### src/rtl/stack_pkg.sv
// stack_pkg: shared sizes and sequencer state encoding for the RAM-backed stack
package stack_pkg;
  localparam int STK_DW = 8;
  localparam int STK_AW = 5;
  localparam int STK_DEPTH = 32;
  typedef enum logic [2:0] {
    S_IDLE,
    S_WR_SETUP,
    S_WR_PULSE,
    S_WR_HOLD,
    S_RD_SETUP,
    S_RD_CAPT
  } state_t;
endpackage

### src/rtl/stack_ptr.sv
// stack_ptr: saturating up/down stack pointer with full/empty decode
module stack_ptr
  import stack_pkg::*;
#(
  parameter int AW = STK_AW,
  parameter int DEPTH = STK_DEPTH
) (
  input  logic        clk,
  input  logic        rst,
  input  logic        inc,
  input  logic        dec,
  output logic [AW:0] count,
  output logic        full,
  output logic        empty
);
  logic [AW:0] sp;
  // pointer moves one step per strobe and never wraps past 0 or DEPTH
  always_ff @(posedge clk or negedge rst)
    if (!rst) sp <= '0;
    else if (inc && !full) sp <= sp + 1'b1;
    else if (dec && !empty) sp <= sp - 1'b1;
  assign count = sp;
  assign full  = sp == (AW+1)'(DEPTH);
  assign empty = sp == '0;
endmodule

### src/rtl/stack_ctrl.sv
// stack_ctrl: LIFO sequencer driving a 32x8 RAM with setup/pulse/hold phasing
module stack_ctrl
  import stack_pkg::*;
#(
  parameter int DW = STK_DW,
  parameter int AW = STK_AW,
  parameter int DEPTH = STK_DEPTH
) (
  input  logic          clk,
  input  logic          rst,
  input  logic          push,
  input  logic          pop,
  input  logic [DW-1:0] din,
  output logic [DW-1:0] dout,
  output logic          ready,
  output logic          done,
  output logic          err,
  output logic          full,
  output logic          empty,
  output logic [AW:0]   count,
  output logic [AW-1:0] ram_adr,
  output logic [DW-1:0] ram_in,
  input  logic [DW-1:0] ram_out,
  output logic          ram_rws,
  output logic          ram_cs,
  output logic          ram_rst
);
  state_t state, nxt;
  logic is_idle, wr_go, rd_go, bad;
  logic [AW:0] sp_dec;
  assign is_idle = state == S_IDLE;
  assign wr_go   = is_idle && push && !pop && !full;
  assign rd_go   = is_idle && pop && !push && !empty;
  assign bad     = is_idle && ((push && pop) || (push && full) || (pop && empty));
  assign sp_dec  = count - 1'b1;
  stack_ptr #(.AW(AW), .DEPTH(DEPTH)) u_ptr (
    .clk   (clk),
    .rst   (rst),
    .inc   (state == S_WR_HOLD),
    .dec   (state == S_RD_CAPT),
    .count (count),
    .full  (full),
    .empty (empty)
  );
  // sequencing through the write and read phases
  always_comb begin
    nxt = state;
    case (state)
      S_IDLE:     nxt = wr_go ? S_WR_SETUP : rd_go ? S_RD_SETUP : S_IDLE;
      S_WR_SETUP: nxt = S_WR_PULSE;
      S_WR_PULSE: nxt = S_WR_HOLD;
      S_RD_SETUP: nxt = S_RD_CAPT;
      default:    nxt = S_IDLE;
    endcase
  end
  // state, status pulses, RAM address/data and popped word registers
  always_ff @(posedge clk or negedge rst)
    if (!rst) begin
      state   <= S_IDLE;
      done    <= 1'b0;
      err     <= 1'b0;
      dout    <= '0;
      ram_adr <= '0;
      ram_in  <= '0;
    end else begin
      state <= nxt;
      done  <= (state == S_WR_HOLD) || (state == S_RD_CAPT);
      err   <= bad;
      if (wr_go) begin
        ram_adr <= count[AW-1:0];
        ram_in  <= din;
      end
      if (rd_go) ram_adr <= sp_dec[AW-1:0];
      if (state == S_RD_CAPT) dout <= ram_out;
    end
  assign ready   = is_idle;
  assign ram_cs  = (state == S_WR_PULSE) || (state == S_RD_SETUP) || (state == S_RD_CAPT);
  assign ram_rws = state == S_WR_PULSE;
  assign ram_rst = ~rst;
endmodule

### config.mk
export PLATFORM = ihp-sg13g2
export DESIGN_NAME = stack_ctrl
export DESIGN_NICKNAME = d
export VERILOG_FILES = /design/src/rtl/stack_pkg.sv /design/src/rtl/stack_ptr.sv /design/src/rtl/stack_ctrl.sv
export SDC_FILE = /design/constraint.sdc
export NUM_CORES = 1
export LEC_CHECK = 0
export BUFFER_PORTS_ARGS = -buffer_cell sg13g2_buf_4
export CAP_MARGIN = 5
export CORE_MARGIN = 30
export CORE_UTILIZATION = 25
export DETAILED_ROUTE_END_ITERATION = 16
export GPL_TIMING_DRIVEN = 0
export PLACE_DENSITY = 0.47
export SYNTH_ARGS = -nofsm -noshare
export SYNTH_HDL_FRONTEND = slang
export SYNTH_SLANG_ARGS = --single-unit
### constraint.sdc
create_clock -name clk -period 1.7 [get_ports clk]
set_input_delay 0.085 -clock clk [delete_from_list [all_inputs] [get_ports clk]]
set_output_delay 0.085 -clock clk [all_outputs]
set_load 0.02 [all_outputs]
==> results of run 1 <==
report_power, final:
group | internal [mW] | switching, mW | total [mW]
registers | 1.48 | 0.133 | 1.62
logic | 0.685 | 0.638 | 1.32
clock network | 0.193 | 0.175 | 0.369
total | 2.36 | 0.946 | 3.31
cells in the final DEF (no fill, tap or decap), drive strengths merged, types with 2 or more instances in the layout:
cell type  count
a21oi          9
a22oi          3
and2           3
and3           2
buf           86
dfrbpq        32
inv            4
mux2          17
nand2         12
nand2b         5
nand3         11
nand3b         3
nor2          13
nor2b          2
nor3           5
nor4           2
o21ai         10
or2            2
xnor2          2
xor2           2
metal layers:
layer	global-route usage [%]	routed length, µm	up-vias	share of wire, %
Metal1	-	-	707	-
Metal3	5.55	3030	10	46
Metal5	0	0	-	0
Metal4	0	70	0	1.1
Metal2	8.14	3540	558	53
metrics by stage:
stage                     hold WS (ps)  power (mW)  setup slack (ps)  instance area [µm²]
after detailed placement           277        2.99              32.6                 3730
after floorplan                    182        2.34               522                 2860
after global routing              28.4        3.51              44.1                 3880
final                             53.7        3.31               179                 3880
after global placement             277        2.95               395                 3640
after CTS                         38.5        3.36              22.9                 3860
final timing paths:
path                       startpoint         end  slack [ps]  cells past startpoint
setup / recovery             state[0]   ram_in[5]         180                      7
hold reg to reg            ram_adr[2]  ram_adr[2]         290                      2
hold / removal             ram_out[3]     dout[3]          50                      2
max in group asynchronous         rst        done         940                      4
setup reg to reg             state[0]   ram_in[5]         180                      7
min in group asynchronous         rst    state[2]         200                      2
state kept, by name (all words and copies together), names as in the netlist:
| register | cells |
|---|---|
| ram_adr | 5 |
| state | 3 |
| done | 1 |
| err | 1 |
| dout | 8 |
| ram_in | 8 |
| u_ptr.count | 6 |
layout make-up:
cell class | instances | area (µm²)
Timing Repair Buffer | 69 | 893
Multi-Input combinational cell | 106 | 1160
Buffer | 8 | 107
Fill cell | 750 | 7400
Inverter | 4 | 21.8
Sequential cell | 32 | 1570
Clock buffer | 9 | 131
timing repair:
item                                    in CTS  in global routing
gates resized for setup                      0                  0
setup buffers                                0                  2
endpoints found under the setup margin       0                  8
cells in the mapped netlist, types with 2 or more instances:
cell type,count,area [µm²]
sg13g2_xnor2_1,2,29.0
sg13g2_nor2b_1,2,18.1
sg13g2_mux2_1,17,308
sg13g2_and3_1,2,25.4
sg13g2_xor2_1,2,29.0
sg13g2_nor2_1,13,94.3
sg13g2_o21ai_1,10,90.7
sg13g2_nand3b_1,3,38.1
sg13g2_buf_1,3,21.8
sg13g2_inv_1,4,21.8
sg13g2_dfrbpq_1,32,1570
sg13g2_and2_1,3,27.2
sg13g2_a22oi_1,3,32.5
sg13g2_nor3_1,4,36.3
sg13g2_nand3_1,11,99.8
sg13g2_nand2b_1,5,45.4
sg13g2_a21oi_1,8,72.6
sg13g2_buf_8,2,47.2
sg13g2_nand2_1,12,87.1
sg13g2_buf_4,2,29.0
logic make-up (layout without fill, tap and decap cells):
logic type / Yosys count / after routing / synth area share [%]
muxes: 17 / 17 / 10.8
xor gates and xnor gates: 4 / 4 / 2.03
DFF: 32 / 32 / 54.9
and+or+nand+nor: 61 / 61 / 19.4
AOI/OAI and AO/OA: 24 / 24 / 8.32
buffers and inverters: 12 / 90 / 4.51
==> impl.org, run 1 <==
** Clock tree
- Clock tree synthesis inserted a total of 9 buffers.
- Counting along the longest clock path gives a buffer depth of 2.
- The root buffer cell chosen for the clock tree is sg13g2_buf_4.
- TritonCTS sink count :: 32
- TritonCTS clock tree :: built
- Clock-pin slew was measured on the worst setup and hold paths at 40 ps.
- H-tree levels :: 3
- For the worst-skew pair, the clock arrives at the later sink with an insertion delay of 220 ps.
- Hold Buf Count CTS :: 0

** Worst setup path
- STA classifies the critical path startpoint as a register.
- Worst path buffer plus inverter count :: 4
- Data on the critical path arrives at its endpoint at 1620 ps.
- CP top delay family :: simple AND/OR/NAND/NOR gates
- Cell mode on critical path :: sg13g2_buf_1
- Kind of critical path :: reg -> reg
- Cell chain of the critical path :: buf_4 > buf_1 > nor3_2 > nand3_1 > buf_8 > buf_1 > mux2_1
- For the worst setup path, the data required time is 1800 ps.
- In this run the worst path has a maximum fanout of 8.
- Worst path max stage delay :: slightly above 300 ps
- Worst Setup End Kind :: register
- The slowest stage of the critical path is the sg13g2_nand3_1 cell.

** STA
- For the final routed database, the setup TNS stands at 0 ps.
- For the pin with the worst max-slew slack, the measured transition is 267 ps.
- Max Clock Skew :: 2.50 ps
- Endpoints failing setup :: 0
- Setup repair after global routing left no endpoint under its margin.
- Counting I/O delays and the setup requirement, the final critical path takes 1520 ps.
- Max-slew violation count :: 0
- Portion of the clock cycle consumed by the worst path in the final layout :: 89.5%
- Derived from the worst setup path, the maximum achievable clock frequency is 657 MHz.
- Final hold violations :: 0
- Headroom to the max-slew limit came out at 89.3%.
- Pins over their fanout limit :: 0

** Floorplan
- Height of the die :: roughly 170 µm
- Starting utilization of the core area :: about a quarter
- Die Span X :: 167 µm
- The floorplan step defined a die boundary enclosing between 20,000 and 30,000 µm².
- Area inside the core boundary :: 11,300 µm²
- Tapcells inserted :: 0
- In this run the core area contains 28 standard-cell rows.
- Top-level port count :: 55

** Global route
- Pin count of the biggest net entering global routing :: 9
- Vias in the first global route :: between 1,000 and 1,500
- Global routing finished with a remaining overflow of 0.
- Initial antenna violation count :: 0
- Global routing usage summed across all routing layers :: 3.35%
- Global-route wire length before repair :: 9.93 mm

** Power and ir drop
- Pwr Density :: 853 nW/µm²
- IR analysis of the VDD net gives a maximum drop of about 5.8 mV.
- In this run the static leakage power is 485 nW.

** Place
- Port buffering added 54 buffers.
- Last weighted congestion value of the routability-driven placer :: 0.507
- # placed instances :: 217
- Hpwl dp :: between 5 and 6 mm

** Routing
- Ratio of routed vias to standard cells :: between 5 and 6
- Total Routed Length :: around 6.6 mm
- First DRT Iteration DRCs :: 27
- Summing over every cut layer, the via total after detailed routing is ~1,300.
- Dividing the detail-routed wire length by the instance count gives between 20 and 30 µm.
- Antenna viol nets, final :: 0
- DRC errors left :: 0
- Number of detailed-route iterations in the first pass :: 4

** Final layout
- For this run, the share of the core covered by cells in the final layout is 34.4%.
- Share of final-layout standard cells stronger than drive strength 1 :: between 30% and 40%
- Compared with the post-synthesis result, the final layout area differs by 35.8%.
- The finished layout holds 228 standard cells, fillers aside.
- Diodes inserted :: 0
- After the last flow step, the layout net total stands at 250.

** Logic synthesis
- The number of different library cells used by synthesis comes to 30.
- Main synth FF type :: sg13g2_dfrbpq_1
- Net count after synthesis :: 170
- Sequential-to-total area share from yosys stat :: 54.9%
- Counting every instance in the synthesized netlist gives 150.
- For this run, the number of Yosys warnings is 1.
- In this run, synthesis produced a sequential element count of 32.
- Post-synthesis instance area :: ~2900 µm²
- A synthesized cell averages 19.0 µm².

** Job
- Maximum Capacitance Violations :: 0

** Outcome
- Outcome :: finished, final reports clean

** Min path
- The path class of the tightest hold or removal check is in -> reg.
Power figures use the tool's default switching activity.
==> run 2: changes to the inputs <==
PLACE_DENSITY = 0.46   (was 0.47)
SYNTH_HIERARCHICAL = 1   (was unset)
==> impl.org, run 2 <==
** Outcome
- Outcome: finished, final reports clean (unchanged).

** Routing
- The length of the first detailed-routing pass in iterations was 4 (unchanged).
- The detail-routed net length per standard cell is 29.8 µm (was 29.1 µm).
- DRC errors left :: 0 (unchanged)
- Antenna viol nets, final :: 0 (unchanged)
- First DRT Iteration DRCs :: 46 (was 27)
- Total Routed Length :: 7.03 mm (was 6.63 mm)
- Vias post-DR :: 1,352 (was 1,275)
- The average via count per standard cell is 5.73 (was 5.59).

** Floorplan
- The standard cell core area is 11,500 µm² (was 11,300 µm²).
- Starting utilization of the core area :: 25.8% (was 25.3%)
- The die area is 28,600 µm² (was 27,800 µm²).
- Die Span X :: 169 µm (was 167 µm)
- Top-level port count :: 55 (unchanged)
- The number of cell rows was 28 (unchanged).
- Height of the die :: 169 µm (was 167 µm)
- The number of tapcells was 0 (unchanged).

** Logic synthesis
- The sequential share of the synthesized area is 52.6% (was 54.9%).
- The flip-flop and latch count after synthesis is 32 (unchanged).
- The area fraction of the dominant cell type after synthesis came to 52.6% (was 54.9%).
- Number of warnings issued by yosys :: 4 (was 1)
- Post-synthesis instance area :: 2980 µm² (was 2860 µm²)
- Top post-synthesis cells by area :: sg13g2_dfrbpq_1, sg13g2_mux2_1, sg13g2_nor2_1 (was sg13g2_dfrbpq_1, sg13g2_mux2_1, sg13g2_nand3_1)
- Average cell area after synthesis :: 19.2 µm² (was 19.0 µm²)
- Netlist cell types :: 31 (was 30)
- The post-synthesis net count was 175 (was 170).
- The library cell with the largest summed area after synthesis was sg13g2_dfrbpq_1 (unchanged).
- Main synth FF type :: sg13g2_dfrbpq_1 (unchanged)
- The cell with the most instances after synthesis was sg13g2_dfrbpq_1 (unchanged).
- The synthesized instance count is 155 (was 150).
- Post-synth top cells :: sg13g2_dfrbpq_1, sg13g2_mux2_1, sg13g2_nor2_1 (unchanged)

** Min path
- The type of the worst min-delay path is in -> reg (unchanged).

** Power and ir drop
- Leakage :: 496 nW (was 485 nW)
- Total power after layout :: 3.61 mW (was 3.31 mW)
- The power per cell area was 896 nW/µm² (was 853 nW/µm²).
- The peak supply drop came to 5.31 mV (was 5.82 mV).

** Final layout
- Synth-to-Final Area Change :: 35.2% (was 35.8%)
- The share of layout cells above drive strength 1 came to 31.4% (was 31.6%).
- The area used by sequential logic in the layout came to 1570 µm² (about the same).
- The most frequent standard cell in the layout excluding fill and tap cells is sg13g2_buf_4 (unchanged).
- Final cell area excluding filler cells :: 4030 µm² (was 3880 µm²)
- Diodes inserted :: 0 (unchanged)
- Most used cells in the layout excluding fill and tap cells :: sg13g2_buf_4, sg13g2_dfrbpq_1, sg13g2_mux2_1, sg13g2_buf_1, sg13g2_nor2_1 (was sg13g2_buf_4, sg13g2_dfrbpq_1, sg13g2_buf_1, sg13g2_mux2_1, sg13g2_nor2_1)
- The total of fill cells in the finished design is 747 (was 750).
- Multi-input gate area in the final layout :: 1200 µm² (was 1160 µm²)
- The final core area utilization is 34.9% (was 34.4%).
- Nets :: 258 (was 250)

** STA
- Final period demand of the worst path :: 1560 ps (was 1520 ps)
- The final hold violation count was 0 (unchanged).
- Endpoints failing setup :: 0 (unchanged)
- Max Clock Skew :: 3.37 ps (was 2.50 ps)
- The post-route clock period utilization came to 91.6% (was 89.5%).
- The max-fanout violation count is 0 (unchanged).
- The upper clock frequency limit is 642 MHz (was 657 MHz).
- The number of max-slew violations in the final report was 0 (unchanged).
- The least setup slack across all paths after layout was 142 ps (was 179 ps).
- Unrepaired setup endpoints after global routing: no (unchanged).
- The transition time of the tightest slew-check pin was 252 ps (was 267 ps).
- The worst slew slack as a fraction of its limit was 90.0% (was 89.3%).

** Global route
- Global routing usage summed across all routing layers :: 3.39% (was 3.35%)
- Initial antenna violation count :: 0 (unchanged)
- Vias in the first global route :: 1,445 (was 1,383)
- The pin count of the biggest net entering global routing is 9 (unchanged).
- Global route total overflow :: 0 (unchanged)
- The global-route wire length before repair was 10.4 mm (was 9.93 mm).

** Worst setup path
- The data required time at the worst endpoint was 1800 ps (about the same).
- Crit Path Max Fanout :: 8 (unchanged)
- The critical path arrival came to 1660 ps (was 1620 ps).
- The class of the most critical setup path is reg -> reg (unchanged).
- The capturing element type of the critical path is a register (unchanged).
- Startpoint kind of the worst setup timing path :: register (unchanged)

** Clock tree
- Clock tree buffer depth :: 2 (unchanged)
- The number of buffers created by CTS is 9 (unchanged).
- The clock latency on the worst-skew pair is 220 ps (about the same).
- The number of clock sinks came to 32 (unchanged).
- Clock tree root buffer cell :: sg13g2_buf_4 (unchanged)
- The clock transition at the registers of the reported paths came to 40 ps (about the same).
- The quantity of hold-fixing buffers added after cts is 0 (unchanged).
- H-tree levels :: 3 (unchanged)
- The clock tree from TritonCTS is built (unchanged).

** Place
- The post-placement cell area was 3870 µm² (was 3730 µm²).
- The placed wire-length estimate is 5.77 mm (was 5.44 mm).
- The post-place setup slack came to -77.2 ps (was 32.6 ps).
- The number of buffer cells added on primary ports is 54 (unchanged).
- Last weighted congestion value of the routability-driven placer :: 0.537 (was 0.507)

** Job
- The number of max-cap violations was 0 (unchanged).
-- run 2: worst max-delay path: stages (launching register included) --
cell             delay [ps]
sg13g2_dfrbpq_2         240
sg13g2_buf_16           100
sg13g2_buf_1            140
sg13g2_nor2_2           140
sg13g2_and3_1           190
sg13g2_nor2_1            60
sg13g2_nand3_1           50
sg13g2_buf_4            110
sg13g2_buf_8             80
sg13g2_buf_2            140
sg13g2_mux2_1           190
-- run 2: cell families (layout without fill, tap and decap cells) --
logic type,Yosys count,in the layout,synth area share (%)
AO/OA/AOI/OAI,26,26,9.37
XOR/XNOR,3,3,1.46
buffers and inverters,18,99,7.06
flip-flops,32,32,52.6
multiplexers,19,19,11.6
AND/OR/NAND/NOR,57,57,18.0
-- run 2: timing repair --
item | in CTS | in global routing
pin swaps | 0 | 1
gates resized for setup | 1 | 1
endpoints found under the setup margin | 7 | 11
setup buffers | 0 | 4
-- run 2: metrics by stage --
stage | instances | setup TNS, ps | hold slack [ps]
after floorplan | 155 | 0 | 182
after global placement | 209 | 0 | 281
after detailed placement | 223 | -489 | 280
after CTS | 232 | 0 | 43.8
after global routing | 236 | 0 | 34.3
final | 236 | 0 | 54.2
-- run 2: cell type report --
type,instances,share of cell area [%]
Multi-Input combinational cell,105,29.9
Timing Repair Buffer,72,22.7
Buffer,6,3.60
Sequential cell,32,38.9
Clock buffer,9,3.24
Inverter,12,1.62
-- run 2: layer usage --
metal	up-vias	share of wire (%)	wire length, µm	track usage [%]
Metal5	-	0	0	0
Metal4	0	0.20	14	0
Metal1	737	-	-	-
Metal3	3	44	3070	5.43
Metal2	612	56	3940	8.45
-- run 2: final timing paths --
kind | startpoint | end | slack [ps] | cells after the start
setup / recovery | u_ptr/count[0] | ram_in[3] | 140 | 10
hold reg to reg | ram_adr[3] | ram_adr[3] | 310 | 2
min in group asynchronous | rst | state[2] | 200 | 2
hold / removal | ram_out[4] | dout[4] | 50 | 2
max in group asynchronous | rst | dout[2] | 1100 | 3
setup reg to reg | u_ptr/count[0] | ram_in[3] | 140 | 10
-- run 2: power breakdown --
group	switching, mW	internal (mW)
sequential	0.170	1.52
combinational	0.721	0.831
clock	0.172	0.193
==> run 3: changes to the inputs <==
clock period = 1.9 ns   (was 1.7 ns; I/O delays follow)
==> impl.org, run 3 (synthesis results as in run 2) <==
** Clock tree
- The number of clock sinks was 32 (unchanged).
- TritonCTS clock tree :: built (unchanged)
- The quantity of hold-fixing buffers added after cts is 0 (unchanged).
- Clock tree buffer depth :: 2 (unchanged)
- Post-CTS setup-driven buffer insertion count :: 0 (unchanged)
- The CTS root buffer was sg13g2_buf_4 (unchanged).
- The quantity of gates resized following cts was 0 (was 1).
- H-tree levels :: 3 (unchanged)
- Total clock buffers created by CTS :: 9 (unchanged)
- Worst-Skew Late Latency :: 220 ps (about the same)
- Clock slew seen by the registers of the worst setup and hold paths :: 40 ps (about the same)

** Worst setup path
- The data required time at the worst endpoint came to 2000 ps (was 1800 ps).
- Slowest CP cell :: sg13g2_dfrbpq_1 (was sg13g2_dfrbpq_2)
- R2r endpoint :: ram_in[3] (unchanged)
- Worst Setup End Kind :: register (unchanged)
- Start of the worst register-to-register path :: u_ptr/count[0] (unchanged)
- R2R cell count :: 10 (unchanged)
- The reg2reg setup slack was 240 ps (was 140 ps).
- The class of the most critical setup path was reg -> reg (unchanged).
- Crit Path Max Fanout :: 8 (unchanged)
- Cell chain of the critical path :: buf_16 > buf_1 > nor2_2 > and3_1 > nor2_1 > nand3_1 > buf_4 > buf_8 > buf_2 > mux2_1 (unchanged)
- Worst path max stage delay :: 270 ps (was 240 ps)
- The element type at the critical path start is a register (unchanged).
- Crit path arrival time :: 1770 ps (was 1660 ps)

** Global route
- The overall overflow remaining after global route is 0 (unchanged).
- The total routing usage reported by global routing is 3.39% (unchanged).
- Initial antenna violation count :: 0 (unchanged)
- The number of global-route vias before repair was 1,445 (unchanged).
- The pin count of the biggest net entering global routing came to 9 (unchanged).
- The global-route wire length before repair was 10.4 mm (unchanged).

** STA
- Max-slew violation count :: 0 (unchanged)
- The worst slack on hold paths was 63.7 ps (was 54.2 ps).
- The post-layout minimum cycle time was 1660 ps (was 1560 ps).
- Max Clock Skew :: 3.03 ps (was 3.37 ps)
- Fmax :: 602 MHz (was 642 MHz)
- The final hold violation count is 0 (unchanged).
- Pins over their fanout limit :: 0 (unchanged)
- Endpoints failing setup :: 0 (unchanged)
- Worst path setup slack after routing :: 238 ps (was 142 ps)
- The post-route clock period utilization is 87.5% (was 91.6%).
- The total negative setup slack was 0 ps (unchanged).
- Slew Limit Headroom :: 89.9% (was 90.0%)
- The transition time of the tightest slew-check pin came to 253 ps (was 252 ps).
- Unrepaired setup endpoints after global routing: no (unchanged).

** Power and ir drop
- The power per cell area came to 804 nW/µm² (was 896 nW/µm²).
- The overall power was 3.21 mW (was 3.61 mW).
- Leakage :: 498 nW (was 496 nW)
- VDD IR max :: 4.74 mV (was 5.31 mV)

** Place
- The post-placement cell area was 3870 µm² (unchanged).
- The number of buffer cells added on primary ports is 54 (unchanged).
- Pre-CTS setup slack :: 123 ps (was -77.2 ps)
- Hpwl dp :: 5.77 mm (unchanged)
- The final weighted congestion in routability-driven placement came to 0.537 (unchanged).

** Routing
- The length of the first detailed-routing pass in iterations is 2 (was 4).
- Vias post-DR :: 1,346 (was 1,352)
- The average via count per standard cell is 5.80 (was 5.73).
- DRC errors left :: 0 (unchanged)
- The wire length after detailed routing is 7.02 mm (was 7.03 mm).
- WL per Instance :: 30.3 µm (was 29.8 µm)
- The starting DRC count in detailed routing came to 48 (was 46).
- The antenna violation net count after detailed routing was 0 (unchanged).

** Final layout
- The diode insertion count for antenna repair was 0 (unchanged).
- The most frequent standard cell in the layout excluding fill and tap cells is sg13g2_buf_4 (unchanged).
- The final layout net count is 254 (was 258).
- Final cell area excluding filler cells :: 4000 µm² (was 4030 µm²)
- Most used cells in the layout excluding fill and tap cells :: sg13g2_buf_4, sg13g2_dfrbpq_1, sg13g2_mux2_1, sg13g2_nor2_1, sg13g2_buf_1 (was sg13g2_buf_4, sg13g2_dfrbpq_1, sg13g2_mux2_1, sg13g2_buf_1, sg13g2_nor2_1)
- The share of layout cells above drive strength 1 was 31.5% (was 31.4%).
- Synth-to-Final Area Change :: 34.1% (was 35.2%)

** Floorplan
- Area inside the core boundary :: 11,500 µm² (unchanged)
- The initial standard-cell utilization of the core came to 25.8% (unchanged).
- The die area came to 28,600 µm² (unchanged).
- Die Span X :: 169 µm (unchanged)
- The y dimension of the die was 169 µm (unchanged).
- Tapcells inserted :: 0 (unchanged)
- Std cell rows :: 28 (unchanged)
- The top-level port count is 55 (unchanged).

** Min path
- Worst Min Path Start :: ram_out[4] (unchanged)
- Class of the worst hold path :: in -> reg (unchanged)
- Hold path depth :: 2 (unchanged)
- Sink of the worst hold path :: dout[4] (unchanged)

** Job
- Maximum Capacitance Violations :: 0 (unchanged)

** Outcome
- Outcome: finished, final reports clean (unchanged).
[run 3: where the power goes]
part           switching, mW  internal, mW  total, mW
registers              0.152          1.36       1.51
logic                  0.641         0.734       1.37
clock network          0.155         0.173      0.328
[run 3: worst max-delay path: cells and delay by family (launching register included)]
family / cells / cell delay [ps]
buffers and inverters: 5 / 590
flip-flops: 1 / 270
multiplexers: 1 / 190
AND/OR/NAND/NOR: 4 / 500
[run 3: worst max-delay path by stage]
stage,from,endpoint,slack [ps],depth (start not counted)
floorplan,u_ptr/count[0],ram_adr[3],540,9
global placement,u_ptr/count[0],ram_adr[3],440,9
detailed placement,u_ptr/count[0],ram_adr[1],120,11
CTS,u_ptr/count[0],ram_adr[1],120,11
global route,u_ptr/count[0],ram_adr[1],100,11
finish,u_ptr/count[0],ram_in[3],240,10
[run 3: final cells by class]
cell class / instances / area (µm²)
fill: 750 / 7530
sequential: 32 / 1570
multi-input combinational: 105 / 1200
timing repair buffer: 68 / 887
buffer: 6 / 145
clock buffer: 9 / 131
inverter: 12 / 65.3
[run 3: per-layer routing]
layer | GRT usage, % | wire (µm)
Metal5 | 0 | 0
Metal2 | 8.45 | 3920
Metal4 | 0 | 0
Metal3 | 5.43 | 3100
[run 3: stage by stage]
step	utilization (%)	std cells
final	34.7	232
after global placement	32.6	209
after detailed placement	33.5	223
after floorplan	-	155
after CTS	34.7	232
after global routing	34.7	232
